### config.mk
export PLATFORM = asap7
export DESIGN_NAME = sram_access_ctrl
export DESIGN_NICKNAME = d
export VERILOG_FILES = /design/src/rtl/sram_ctrl_pkg.sv /design/src/rtl/sram_access_ctrl_rr_arbiter.sv /design/src/rtl/sram_access_ctrl.sv
export SDC_FILE = /design/constraint.sdc
export NUM_CORES = 1
export LEC_CHECK = 0
export BUFFER_PORTS_ARGS = -buffer_cell BUFx2_ASAP7_75t_R
export CORE_UTILIZATION = 47
export CORNER = WC
export CTS_CLUSTER_DIAMETER = 25
export DETAILED_ROUTE_END_ITERATION = 8
export PLACE_DENSITY = 0.88
export SYNTH_ARGS = -nofsm -noshare
export SYNTH_HDL_FRONTEND = slang
export SYNTH_SLANG_ARGS = --single-unit
### constraint.sdc
# times in ps, capacitances in fF
create_clock -name sram_clk -period 340 [get_ports sram_clk]
set_clock_uncertainty 10 [all_clocks]
set_input_delay 51 -clock sram_clk [delete_from_list [all_inputs] [get_ports sram_clk]]
set_output_delay 51 -clock sram_clk [all_outputs]
set_load 2 [all_outputs]
### src/rtl/sram_ctrl_pkg.sv
// Shared types and defaults for the SRAM access controller.
// Imported by the arbiter and the controller top.
package sram_ctrl_pkg;

  localparam int SRAM_ADDR_W = 7;
  localparam int SRAM_DATA_W = 8;
  localparam int SRAM_ID_W   = 3;
  localparam int SRAM_DEPTH  = 2 ** SRAM_ADDR_W;

  typedef enum logic [0:0] {
    INIT = 1'b0,
    RUN  = 1'b1
  } ctrl_state_e;

  typedef struct packed {
    logic                   we;
    logic [SRAM_ADDR_W-1:0] addr;
    logic [SRAM_DATA_W-1:0] wdata;
    logic [SRAM_ID_W-1:0]   id;
  } cmd_t;

endpackage

### src/rtl/sram_access_ctrl_rr_arbiter.sv
// Round-robin arbiter: grants the first requester after the pointer.
// The pointer moves to the granted index only when a grant is taken.
module rr_arbiter #(
  parameter int NUM_REQ = 2,
  parameter int IDX_W   = (NUM_REQ > 1) ? $clog2(NUM_REQ) : 1
) (
  input  logic               clk,
  input  logic               rst_n,
  input  logic               en,
  input  logic [NUM_REQ-1:0] req,
  output logic [NUM_REQ-1:0] gnt,
  output logic [IDX_W-1:0]   gnt_idx,
  output logic               gnt_any
);

  logic [IDX_W-1:0]   ptr_q;
  logic [IDX_W-1:0]   ptr_d;
  logic [NUM_REQ-1:0] gnt_c;
  logic [IDX_W-1:0]   idx_c;
  logic               found;
  int                 cand;

  always_comb begin
    gnt_c = '0;
    idx_c = '0;
    found = 1'b0;
    cand  = 0;
    for (int k = 1; k <= NUM_REQ; k++) begin
      cand = int'(ptr_q) + k;
      if (cand >= NUM_REQ) cand = cand - NUM_REQ;
      if (!found && req[IDX_W'(cand)]) begin
        found                = 1'b1;
        gnt_c[IDX_W'(cand)]  = 1'b1;
        idx_c                = IDX_W'(cand);
      end
    end
  end

  always_comb begin
    ptr_d = ptr_q;
    if (en && found) ptr_d = idx_c;
  end

  assign gnt     = en ? gnt_c : '0;
  assign gnt_idx = idx_c;
  assign gnt_any = en && found;

  always_ff @(posedge clk) begin
    if (!rst_n) ptr_q <= IDX_W'(NUM_REQ - 1);
    else        ptr_q <= ptr_d;
  end

endmodule

### src/rtl/sram_access_ctrl.sv
// Shares one single-port SRAM between requesters: scrubs to zero after
// reset, then issues one command per cycle with a 3-cycle read response.
module sram_access_ctrl
  import sram_ctrl_pkg::*;
#(
  parameter int NUM_REQ = 2,
  parameter int ADDR_W  = SRAM_ADDR_W,
  parameter int DATA_W  = SRAM_DATA_W,
  parameter int ID_W    = SRAM_ID_W
) (
  input  logic                      sram_clk,
  input  logic                      sram_ares_n,
  input  logic [NUM_REQ-1:0]        req_valid,
  output logic [NUM_REQ-1:0]        req_ready,
  input  logic [NUM_REQ-1:0]        req_we,
  input  logic [NUM_REQ*ADDR_W-1:0] req_addr,
  input  logic [NUM_REQ*DATA_W-1:0] req_wdata,
  output logic                      rsp_valid,
  output logic [ID_W-1:0]           rsp_id,
  output logic [DATA_W-1:0]         rsp_rdata,
  output logic                      init_done,
  output logic                      wr_enable,
  output logic                      rd_enable,
  output logic [ADDR_W-1:0]         ram_index,
  output logic [DATA_W-1:0]         sram_data_in,
  input  logic [DATA_W-1:0]         sram_data_out
);

  localparam int IDX_W = (NUM_REQ > 1) ? $clog2(NUM_REQ) : 1;

  ctrl_state_e       state_q, state_d;
  logic [ADDR_W-1:0] cnt_q, cnt_d;
  logic              done_q, done_d;
  logic              wr_q, wr_d;
  logic              rd_q, rd_d;
  logic [ADDR_W-1:0] idx_q, idx_d;
  logic [DATA_W-1:0] din_q, din_d;
  logic [ID_W-1:0]   s1_id_q, s1_id_d;
  logic              s2_rd_q, s2_rd_d;
  logic [ID_W-1:0]   s2_id_q, s2_id_d;
  logic              rsp_v_q, rsp_v_d;
  logic [ID_W-1:0]   rsp_id_q, rsp_id_d;
  logic [DATA_W-1:0] rsp_rd_q, rsp_rd_d;

  logic              run;
  logic              acc;
  logic [IDX_W-1:0]  gnt_idx;
  logic              sel_we;
  logic [ADDR_W-1:0] sel_addr;
  logic [DATA_W-1:0] sel_wdata;

  assign run = (state_q == RUN);

  rr_arbiter #(
    .NUM_REQ (NUM_REQ),
    .IDX_W   (IDX_W)
  ) u_arb (
    .clk     (sram_clk),
    .rst_n   (sram_ares_n),
    .en      (run),
    .req     (req_valid),
    .gnt     (req_ready),
    .gnt_idx (gnt_idx),
    .gnt_any (acc)
  );

  assign sel_we    = req_we[gnt_idx];
  assign sel_addr  = req_addr[int'(gnt_idx)*ADDR_W +: ADDR_W];
  assign sel_wdata = req_wdata[int'(gnt_idx)*DATA_W +: DATA_W];

  always_comb begin
    state_d = state_q;
    cnt_d   = cnt_q;
    done_d  = done_q;
    wr_d    = 1'b0;
    rd_d    = 1'b0;
    idx_d   = idx_q;
    din_d   = din_q;
    s1_id_d = s1_id_q;
    unique case (state_q)
      INIT: begin
        // Leave once the last index is on the pins this cycle.
        if (wr_q && idx_q == {ADDR_W{1'b1}}) begin
          state_d = RUN;
          done_d  = 1'b1;
        end else begin
          wr_d  = 1'b1;
          idx_d = cnt_q;
          din_d = '0;
          cnt_d = cnt_q + 1'b1;
        end
      end
      RUN: begin
        if (acc) begin
          wr_d    = sel_we;
          rd_d    = !sel_we;
          idx_d   = sel_addr;
          s1_id_d = ID_W'(gnt_idx);
          if (sel_we) din_d = sel_wdata;
        end
      end
      default: state_d = INIT;
    endcase
  end

  always_comb begin
    s2_rd_d  = rd_q;
    s2_id_d  = s1_id_q;
    rsp_v_d  = s2_rd_q;
    rsp_id_d = rsp_id_q;
    rsp_rd_d = rsp_rd_q;
    if (s2_rd_q) begin
      rsp_id_d = s2_id_q;
      rsp_rd_d = sram_data_out;
    end
  end

  always_ff @(posedge sram_clk) begin
    if (!sram_ares_n) begin
      state_q  <= INIT;
      cnt_q    <= '0;
      done_q   <= 1'b0;
      wr_q     <= 1'b0;
      rd_q     <= 1'b0;
      idx_q    <= '0;
      din_q    <= '0;
      s1_id_q  <= '0;
      s2_rd_q  <= 1'b0;
      s2_id_q  <= '0;
      rsp_v_q  <= 1'b0;
      rsp_id_q <= '0;
      rsp_rd_q <= '0;
    end else begin
      state_q  <= state_d;
      cnt_q    <= cnt_d;
      done_q   <= done_d;
      wr_q     <= wr_d;
      rd_q     <= rd_d;
      idx_q    <= idx_d;
      din_q    <= din_d;
      s1_id_q  <= s1_id_d;
      s2_rd_q  <= s2_rd_d;
      s2_id_q  <= s2_id_d;
      rsp_v_q  <= rsp_v_d;
      rsp_id_q <= rsp_id_d;
      rsp_rd_q <= rsp_rd_d;
    end
  end

  assign init_done    = done_q;
  assign wr_enable    = wr_q;
  assign rd_enable    = rd_q;
  assign ram_index    = idx_q;
  assign sram_data_in = din_q;
  assign rsp_valid    = rsp_v_q;
  assign rsp_id       = rsp_id_q;
  assign rsp_rdata    = rsp_rd_q;

endmodule

### Word-level counts from Yosys, hierarchy flattened

Cells that the tools add are included.
Widths: inputs -> output; s select.

| operators by class | value |
|---|---|
| shift-type cells | 2 |
| muxes and demuxes | 31 |
| bitwise gates (word level) | 3 |
| add/sub/neg operators | 5 |
| reductions and logical operators | 13 |
| magnitude comparators | 7 |
| multiply operators | 1 |
| equality and inequality tests | 4 |

Operators with widths:

| kind | count |
|---|---|
| $mux 8 | 3 |
| $mux 1 | 18 |
| $pmux 8 s2 | 1 |
| $shiftx 16x5->8 | 1 |
| $mux 7 | 2 |
| $pmux 7 s2 | 1 |
| $shiftx 14x5->7 | 1 |
| $reduce_and 2->1 | 4 |
| $add 7x1->7 const B | 1 |
| $eq 7x7->1 const B | 1 |
| $lt 1x3->1 const B | 2 |
| $mux 2 | 3 |
| $reduce_and 3->1 | 2 |
| $logic_and 1x1->1 | 5 |
| $mul 1x3->4 const B | 1 |
| $ne 2x1->1 const B | 2 |
| $add 1x2->3 const B | 1 |
| $ge 3x2->1 const B | 1 |
| $add 1x1->2 const B | 1 |
| $demux 1 s1 | 2 |
| $ge 1x1->1 const B | 2 |
| $ge 2x2->1 const B | 1 |
| $logic_not 1->1 | 2 |
| $lt 1x2->1 const B | 1 |
| 5 further kinds | 7 |

| word-level totals | value |
|---|---|
| input port bits | 44 |
| bits in registers | 40 |
| logic and storage cells | 80 |
| output and inout port bits | 32 |

### Longest topological paths before layout

Gate-level depths: netlist (run 1).

| logic depth | value |
|---|---|
| depth in word-level cells | 15 |
| mapped depth | 7 |
| mapped depth without buffers | 4 |

### Modules after synthesis

A second synthesis (run 1) with hierarchy kept.

| unflattened totals | value |
|---|---|
| cells, all modules | 251 |
| area total of the unflattened synthesis | 29.947 sq um |

Modules (own cells, without submodules):

| module | area each (sq um) | cells each | times used | sequential area each (sq um) |
|---|---|---|---|---|
| sram_access_ctrl | 28.912 | 242 | 1 | 11.372 |
| rr_arbiter | 1.035 | 9 | 1 | 0.292 |

### Least setup slack after synthesis (run 1)

No wires, ideal clock.

| path | value |
|---|---|
| path kind | register to register |
| from | register idx_q[2], in the netlist ram_index[2] |
| to | register cnt_q[3] |
| path slack | -44.2 ps |
| required time | 322.1 ps |
| library setup time | 7.9 ps |
| period minus slack after synthesis | 384.2 ps |
| path buffers | 2 |
| data arrival time | 366.2 ps |
| cell stages (with the launch flop) | 7 |
| cells stage by stage | DFFHQNx1 OR4x2 OA211x2 BUFx6f AO21x1 OA211x2 BUFx6f |

| between the ends | value |
|---|---|
| word-level cells in the longest chain between the ends | 4 |

Ends and longest elaborated chain:

| what | RTL line | text |
|---|---|---|
| from (decl) | sram_access_ctrl.sv:36 | `logic [ADDR_W-1:0] idx_q, idx_d;` |
| from (signal assigned) | sram_access_ctrl.sv:139 | `idx_q <= idx_d;` |
| $eq 7x7->1 | sram_access_ctrl.sv:83 | `if (wr_q && idx_q == {ADDR_W{1'b1}}) begin` |
| $logic_and 1x1->1 | sram_access_ctrl.sv:83 |  |
| $not 1->1 (no source line) | -- |  |
| $reduce_and 2->1 (no source line) | -- |  |
| to (signal assigned) | sram_access_ctrl.sv:135 | `cnt_q <= cnt_d;` |
| to (decl) | sram_access_ctrl.sv:32 | `logic [ADDR_W-1:0] cnt_q, cnt_d;` |

No other way between the ends.
A chain may end at the register's enable or synchronous reset.

### Worst setup path in the final report (run 1)

| path | value |
|---|---|
| from | register idx_q[3], in the netlist ram_index[3] |
| to | register din_q[6], in the netlist sram_data_in[6] |

| between the ends | value |
|---|---|
| word-level cells in the longest chain between the ends | 4 |

Ends and longest elaborated chain:

| what | RTL line | text |
|---|---|---|
| $eq 7x7->1 | sram_access_ctrl.sv:83 |  |
| $logic_and 1x1->1 | sram_access_ctrl.sv:83 |  |
| $ne 2x2->1 (no source line) | -- |  |
| $reduce_and 3->1 (no source line) | -- |  |
| to (signal assigned) | sram_access_ctrl.sv:140 | `din_q <= din_d;` |
| to (decl) | sram_access_ctrl.sv:37 | `logic [DATA_W-1:0] din_q, din_d;` |

No other way between the ends.

==> results of run 1 <==
-- per-stage QoR --
stage / area [um^2] / power, mW
after floorplan: 30.5 / 0.127
after global placement: 36.9 / 0.136
after detailed placement: 36.9 / 0.136
after CTS: 38.3 / 0.188
after global routing: 38.6 / 0.192
final: 38.6 / 0.188
-- report_power, final --
| part | total, mW | internal (mW) | leakage (nW) | switching (mW) |
|---|---|---|---|---|
| Clock | 0.0560 | 0.0163 | 9.31 | 0.0397 |
| Sequential | 0.111 | 0.110 | 103 | 0.000908 |
| Combinational | 0.0208 | 0.0109 | 445 | 0.00942 |
| Total | 0.188 | 0.137 | 557 | 0.0501 |
-- worst max-delay path, stage by stage, from the launching register on --
cell	delay (ps)
DFFHQNx1	91
OR4x1	84
BUFx3	40
OAI21x1	27
OA21x2	51
AO21x1	32
-- final timing paths --
kind           startpoint         endpoint  slack [ps]
max          ram_index[3]  sram_data_in[6]         -14
max reg2reg  ram_index[3]  sram_data_in[6]         -14
min reg2reg     init_done        init_done          67
min             req_we[0]        wr_enable          26
-- cells in the mapped netlist --
master,count,area share [%]
DFFHQNx1,40,39
INVx1,40,5.8
AO21x1,28,8.1
BUFx2,23,5.6
AND3x1,19,5.5
OA211x2,19,7.3
AND2x2,12,3.5
NAND2x1,12,3.5
NOR2x1,11,3.2
OA21x2,10,3.4
OR2x2,9,2.6
AND5x1,8,3.1
AOI21x1,4,1.5
BUFx6f,4,1.9
OR3x1,4,1.2
BUFx3,3,0.87
AOI211x1,2,1.2
OAI21x1,2,0.77
AND4x1,1,0.34
BUFx5,1,0.39
OA31x2,1,0.72
OR4x1,1,0.34
OR4x2,1,0.39
TIELOx1,1,0.14
-- state kept, by name (all words and copies together) (netlist names), 7 cells and up --
| register | cells |
|---|---|
| ram_index | 7 |
| sram_data_in | 8 |
| rsp_rdata | 8 |
| cnt_q | 7 |
-- cell type report --
cell class | instances | area [um^2]
clock inverters | 3 | 0.277
repair buffers | 106 | 8.16
clock buffers | 5 | 0.365
flip-flops and latches | 40 | 11.7
well taps | 58 | 1.69
multi-input cells | 146 | 14.5
tie cells | 3 | 0.131
fillers | 324 | 23.5
inverters | 40 | 1.78
-- metal layers --
metal	up-vias	track usage [%]	part of all wire, %
M1	1010	-	-
M2	1288	15.3	34
M3	171	15.6	47
M4	49	3.43	11
M5	0	3.91	6.9
M6	0	0	0
M7	-	0	0
-- kinds of logic (layout without fill, tap and decap cells) --
logic type,count (synthesis),after routing,share of synthesized area (%)
and+or+nand+nor,78,78,23.6
buffers and inverters,71,154,14.5
AOI/OAI and AO/OA,66,68,23.1
DFF,40,40,38.7
other,1,3,0.145
-- cells in the final DEF (no fill, tap or decap) --
| cell | n |
|---|---|
| OR3x1 | 4 |
| AOI211x1 | 2 |
| AND4x1 | 1 |
| DFFHQNx1 | 40 |
| OA211x2 | 20 |
| NOR2x1 | 10 |
| INVx2 | 2 |
| BUFx2 | 99 |
| AND3x1 | 19 |
| AO21x2 | 1 |
| OR4x2 | 1 |
| OR2x2 | 9 |
| AND5x1 | 8 |
| INVx1 | 38 |
| OA21x2 | 11 |
| BUFx3 | 7 |
| AND2x4 | 1 |
| OAI21x1 | 2 |
| NAND2x1 | 10 |
| OA31x2 | 1 |
| BUFx4f | 1 |
| OR4x1 | 1 |
| INVx5 | 2 |
| INVx3 | 1 |
| TIELOx1 | 3 |
| NAND2x2 | 2 |
| BUFx6f | 4 |
| AOI21x1 | 4 |
| AND2x2 | 11 |
| AO21x1 | 27 |
| NOR2x2 | 1 |
-- what timing repair did --
action / 4_1_cts / 5_1_grt
setup endpoints to repair: 22 / 24
gates cloned: 2 / 0
setup buffers: 4 / 3
pin swaps: 15 / 4
gates resized for setup: 12 / 2
==> metrics.txt, run 1 <==
normalized max-slew margin a little under two thirds; Yosys reg bits 40; n_diodes 0; Leak Pwr 557 nW; Critical Path AT 408 ps; CTS tree done; Placement Setup Slack -12.2 ps; largest net degree at the start of global routing 23; vias per cell 6.28; P&R area growth vs syn 28.0%; Worst Hold Class input pin to register; clk buf depth 2; first-pass GRT wire length 1.02 mm; Final Hold Vio Count 0; fmax roughly 2800 MHz; Final Setup Violations 21; Final Worst Setup Slack -14.4 ps; Tcrit/Tclk final 104%; Die X 10.0 um; routed len/inst 1.58 um; Finished Layout Cells 401; min Tclk post-route 354 ps; sequential share of the synthesized area 38.7%; register clock-pin slew on the reported worst setup and hold paths 64 ps; Initial Util between 40% and 50%; Post-DRT Antenna Nets 0; DR pass1 iterations 3; Worst-Skew Late Latency 84 ps; WP data required 394 ps; Post-Syn Area 30.2 um^2; critical path endpoint category register; drt first-iter violations 27; M2 WL 219 um; vias in the first global route 2378; Core Box Area 62.2 um^2; H-tree depth 2; hold path depth 4; total die area 100 um^2; count of input and output buffers ~70; max cap viols 0; outcome finished, violations left; peak supply drop 0.00174 V; total negative slack -219 ps; failing checks negative setup slack; CP Launch Type register; row count 29; Tot GR Track Use approximately 8%; CTS Hold Buffers Added 0; gpl congestion between 0.5 and 0.6; crit path kind register to register; unique cell type count in the Yosys netlist 24; vias post-DR about 2500; hpwl dp 479 um; Avg Inst Size Synth 0.118 um^2; Worst R2R Path Depth 5; Synth warnings 1; Ports 76; Nets between 300 and 400; PwrDens 4870 nW/um^2; Detail Route M3 WL roughly 300 um; WHS approximately 26 ps; Post-Syn Instances roughly 260; M4 Wirelength 69 um; unrepaired setup endpoints after global routing true; layout cell share with drive strength beyond 1 about half; Worst-Margin Slew 117 ps; CTS Root Buffer Type BUFx2; TritonCTS Buffers 5; Vert. Die Dim ~10 um; CTS sink count 40; placed cells roughly 380; Detailed Route WL 635 um; crit-path max FO 5; Slew Viols, Final 0; # DRC 0; Layout Utilization 62.1%; gr ovfl total 0
No activity file was read; power rests on OpenSTA's default activity.
==> run 2: changes to the inputs <==
Settings changed: CELL_PAD_IN_SITES_DETAIL_PLACEMENT set to 0, CELL_PAD_IN_SITES_GLOBAL_PLACEMENT set to 1, CORE_UTILIZATION 47 to 35, PLACE_DENSITY 0.88 to 0.87.
==> metrics.txt, run 2 (synthesized netlist as in run 1, its figures left out) <==
CTS Root Buffer Type BUFx2; Tot GR Track Use 6.40% (-1.4 points); Final Hold Vio Count 0 (unchanged); Power Total 0.190 mW (+1.2%); CP Launch Type register; Tcrit/Tclk final 107% (+3.1 points); largest net degree at the start of global routing 23 (unchanged); Initial Util 35.6% (-13 points); hpwl dp 491 um (+2.5%); outcome finished, violations left; CTS sink count 40 (unchanged); Worst-Skew Late Latency 84 ps (about the same); first-pass GRT wire length 1.05 mm (+3.5%); Core Box Area 84.8 um^2 (+36%); worst r2r src ram_index[5]; PwrDens 4730 nW/um^2 (-2.7%); Post-DRT Antenna Nets 0 (unchanged); Critical Path AT 437 ps (+29 ps); Ports 76 (unchanged); min Tclk post-route 365 ps (+10.6 ps); peak supply drop 0.00157 V (-9.5%); layout cell share with drive strength beyond 1 52.4% (+1.7 points); CTS tree done; clk buf depth 2 (unchanged); row count 34 (+17%); Placed Area 37.3 um^2 (+1.3%); Finished Cell Area 40.2 um^2 (+4.1%); WHS 25.9 ps (-0.522 ps); Slew Viols, Final 0 (unchanged); fmax 2740 MHz (-2.9%); Placement Setup Slack -13.4 ps (-1.17 ps); H-tree depth 2 (unchanged); WP data required 412 ps (+19 ps); Final Setup Violations 23 (+9.5%); Fillers 464 (+43%); n_diodes 0 (unchanged); TritonCTS Buffers 5 (unchanged); gpl congestion 0.524 (+3.0%); Worst-Margin Slew 112 ps (-4.51 ps); Die X 11.3 um (+13%); Vert. Die Dim 11.3 um (+13%); gr ovfl total 0 (unchanged); Worst Hold Class input pin to register; Layout Utilization 47.4% (-15 points); commonest non-fill, non-tap cell in the layout BUFx2; routed len/inst 1.57 um (-0.70%); max cap viols 0 (unchanged); Nets 396 (+2.6%); vias post-DR 2444 (-2.9%); # DRC 0 (unchanged); register clock-pin slew on the reported worst setup and hold paths 65 ps (about the same); failing checks negative setup slack; total die area 127 um^2 (+27%); vias in the first global route 2443 (+2.7%); Finished Layout Cells 421 (+5.0%); critical path endpoint category register; drt first-iter violations 62 (+130%); hold path startpoint sram_ares_n; crit path kind register to register; Crit. Startpoint ram_index[5]; normalized max-slew margin 65.0% (+1.4 points); unrepaired setup endpoints after global routing true; Detailed Route WL 662 um (+4.3%); Leak Pwr 595 nW (+6.9%); count of input and output buffers 71 (unchanged); vias per cell 5.81 (-7.5%); crit-path max FO 5 (unchanged); DR pass1 iterations 2 (-1); commonest non-fill, non-tap cells in the layout BUFx2, DFFHQNx1, INVx1; total negative slack -292 ps (-72.6 ps); P&R area growth vs syn 33.2%; Final Worst Setup Slack -25.0 ps (-10.6 ps); placed cells 397 (+3.4%)
[run 2: cell count changes in the layout (fill, tap and decap cells not counted), sizes merged]
cell,change
BUF,+11
OA211,-1
[run 2: path summary, 6_finish.rpt]
check,end,slack [ps],cells after the start
max,cnt_q[3],-25,5
min,rsp_rdata[5],26,2
max reg2reg,cnt_q[3],-25,5
min reg2reg,init_done,69,1
[run 2: worst max-delay path: stages, from the launching register on]
cell	delay [ps]
DFFHQNx1	94
OR4x1	81
OA211x2	61
BUFx6f	33
AO21x1	31
OA211x2	52
[run 2: final cells by class]
| type | count | area (um^2) | area share (%) |
|---|---|---|---|
| sequential | 40 | 11.7 | 29.0 |
| tap | 68 | 1.98 | 4.93 |
| clock buffer | 5 | 0.365 | 0.907 |
| multi-input combinational | 145 | 14.4 | 35.9 |
| tie | 3 | 0.131 | 0.327 |
| inverter | 40 | 1.81 | 4.50 |
| timing repair buffer | 117 | 9.54 | 23.7 |
| clock inverter | 3 | 0.277 | 0.689 |
[run 2: power by group]
part           switching, mW  internal [mW]
clock network         0.0401         0.0163
registers           0.000919          0.110
logic                0.00983         0.0124
total                 0.0508          0.139
[run 2: timing repair]
| action | CTS | global route |
|---|---|---|
| endpoints found under the hold margin | 0 | 1 |
| pin swaps | 6 | 4 |
| resized for setup | 18 | 12 |
| gates cloned | 1 | 0 |
| endpoints found under the setup margin | 22 | 24 |
| setup buffers | 7 | 7 |
| hold buffers | 0 | 1 |
[run 2: per-layer routing]
layer	part of all wire [%]	GRT usage, %	wire (um)
M6	0	0	0
M2	36	12.9	239
M7	0	0	0
M5	6.5	2.98	43
M3	48	12.6	317
M4	9.2	2.87	61
==> run 3: changes to the inputs <==
Settings changed: CELL_PAD_IN_SITES_DETAIL_PLACEMENT 0 to 2, CELL_PAD_IN_SITES_GLOBAL_PLACEMENT 1 to 2, CORE_UTILIZATION 35 to 28, RECOVER_POWER set to 100.
==> metrics.txt, run 3 (synthesized netlist as in run 1, its figures left out) <==
outcome finished, violations left; failing checks negative setup slack; Vert. Die Dim 12.4 um (+9.7%); Tot GR Track Use 6.27% (-0.13 points); CTS Root Buffer Type BUFx2; P&R area growth vs syn 31.6%; M4 Wirelength 61 um (unchanged); unrepaired setup endpoints after global routing true; Initial Util 28.5% (-7.1 points); worst-path cell chain OR4x1 -> BUFx3 -> OAI21x1 -> OA21x2 -> AO21x1; peak supply drop 0.00190 V (+21%); Leak Pwr 576 nW (-3.3%); cell family with most CP delay compound AO/OA/AOI/OAI gates; DR pass1 iterations 4 (+2); layout cell share with drive strength beyond 1 50.9% (-1.5 points); slowest cell delay on critical path 92 ps (-2 ps); CTS tree done; Worst-Skew Late Latency 81 ps (-3 ps); normalized max-slew margin 63.2% (-1.8 points); Detailed Route WL 785 um (+19%); drt first-iter violations 54 (-13%); routed len/inst 1.85 um (+18%); sequential power share 60.8% (+2.4 points); count of input and output buffers 71 (unchanged); gpl congestion 0.515 (-1.9%); vias post-DR 2483 (+1.6%); vias in the first global route 2664 (+9.0%); Nets 392 (-1.0%); clock share of power 27.3% (-2.3 points); row count 38 (+12%); gr ovfl total 0 (unchanged); Final Setup Violations 25 (+8.7%); Worst Hold Class input pin to register; Fillers 659 (+42%); CTS sink count 40 (unchanged); Multi-input gate area 14.6 um^2 (+1.4%); crit path kind register to register; Worst-Margin Slew 118 ps (+5.62 ps); Final Worst Setup Slack -23.1 ps (+1.89 ps); Gate power share 11.9% (about the same); commonest non-fill, non-tap cells in the layout BUFx2, DFFHQNx1, INVx1; total negative slack -353 ps (-61.3 ps); R2R Setup Slk -23 ps (+2 ps); Final Hold Vio Count 0 (unchanged); vias per cell 5.86 (+0.88%); register area 11.7 um^2 (unchanged); register clock-pin slew on the reported worst setup and hold paths 57 ps (-7 ps); first-pass GRT wire length 1.23 mm (+17%); PwrDens 4600 nW/um^2 (-2.8%); Post-DRT Antenna Nets 0 (unchanged); H-tree depth 2 (unchanged); critical path endpoint category register; Placed Area 37.5 um^2 (+0.35%); Bufs and invs on worst path 1 (unchanged); CP max-delay cell DFFHQNx1; net switching power 0.0468 mW (-7.9%); Tcrit/Tclk final 107% (-0.55 points); Die X 12.4 um (+9.7%); TritonCTS Buffers 5 (unchanged); max cap viols 0 (unchanged); clk buf depth 2 (unchanged); Ports 76 (unchanged); commonest non-fill, non-tap cell in the layout BUFx2; total die area 153 um^2 (+20%); M2 WL 293 um (+23%); Detail Route M3 WL 381 um (+20%); Core Box Area 106 um^2 (+25%); # DRC 0 (unchanged); CP Launch Type register; min Tclk post-route 363 ps (-1.89 ps); hpwl dp 587 um (+20%); largest net degree at the start of global routing 23 (unchanged); Slew Viols, Final 0 (unchanged); Finished Cell Area 39.7 um^2 (-1.2%); fmax 2750 MHz (+0.52%); P_int 0.135 mW (-2.6%); Critical Path AT 415 ps (-22 ps); Sw Share 25.7% (-1.1 points); crit-path max FO 5 (unchanged); n_diodes 0 (unchanged); WP data required 392 ps (-20 ps)
## run 3: cell types whose count changed in the layout (fill, tap and decap cells not counted), moves of 2 or more
cell	previous run	this run
BUFx6f	11	7
INVx1	37	39
INVx5	2	0
BUFx3	11	9
## run 3: path summary, 6_finish.rpt
path	from	to	cells past startpoint
setup / recovery	ram_index[4]	sram_data_in[6]	5
hold / removal	sram_data_out[3]	rsp_rdata[3]	3
setup reg to reg	ram_index[4]	sram_data_in[6]	5
hold reg to reg	init_done	init_done	1
## run 3: stage by stage
step / setup slack [ps] / hold WS [ps] / power (mW) / cells / util [%]
after floorplan: -42.1 / 66.3 / 0.127 / 258 / -
after global placement: -13.4 / 70.7 / 0.136 / 403 / 35.4
after detailed placement: -19.5 / 74.8 / 0.136 / 403 / 35.4
after CTS: -20.4 / 28.1 / 0.184 / 419 / 36.9
after global routing: -35.6 / 24.5 / 0.189 / 424 / 37.5
final: -23.1 / 33.0 / 0.183 / 424 / 37.5
## run 3: power by group through the flow
| stage | logic (mW) | registers, mW | clock network, mW |
|---|---|---|---|
| 6_report | 0.0217 | 0.111 | 0.0499 |
| 3_5_place_dp | 0.0206 | 0.116 | 0 |
| 4_1_cts | 0.0217 | 0.111 | 0.0516 |
| 5_1_grt | 0.0228 | 0.111 | 0.0549 |
| 2_1_floorplan | 0.0114 | 0.116 | 0 |
| 3_3_place_gp | 0.0203 | 0.116 | 0 |
## run 3: layer usage
metal,vias to the layer above,part of all wire (%),global-route usage [%]
M4,50,7.8,2.05
M5,0,6.2,2.89
M7,-,0,0
M6,0,0,0
M3,120,49,13.2
M1,1023,-,-
M2,1290,37,12.5
## run 3: cell type report
cell class	count	share of cell area, %
multi-input combinational	147	36.8
sequential	40	29.4
timing repair buffer	111	22.1
tap	76	5.58
inverter	40	4.45
clock buffer	5	0.918
clock inverter	2	0.367
tie	3	0.331
## run 3: what timing repair did
action / in CTS / in global routing
pin swaps: 13 / 7
hold buffers: 0 / 0
hold endpoints to repair: 0 / 0
setup buffers: 6 / 6
setup endpoints to repair: 23 / 27
gates resized for setup: 13 / 9
gates cloned: 3 / 0
## run 3: worst min-delay path: cells and delay by family
| kind | cells | cell delay [ps] |
|---|---|---|
| AO/OA/AOI/OAI | 1 | 32 |
| buffers and inverters | 1 | 19 |
| AND/OR/NAND/NOR | 1 | 23 |
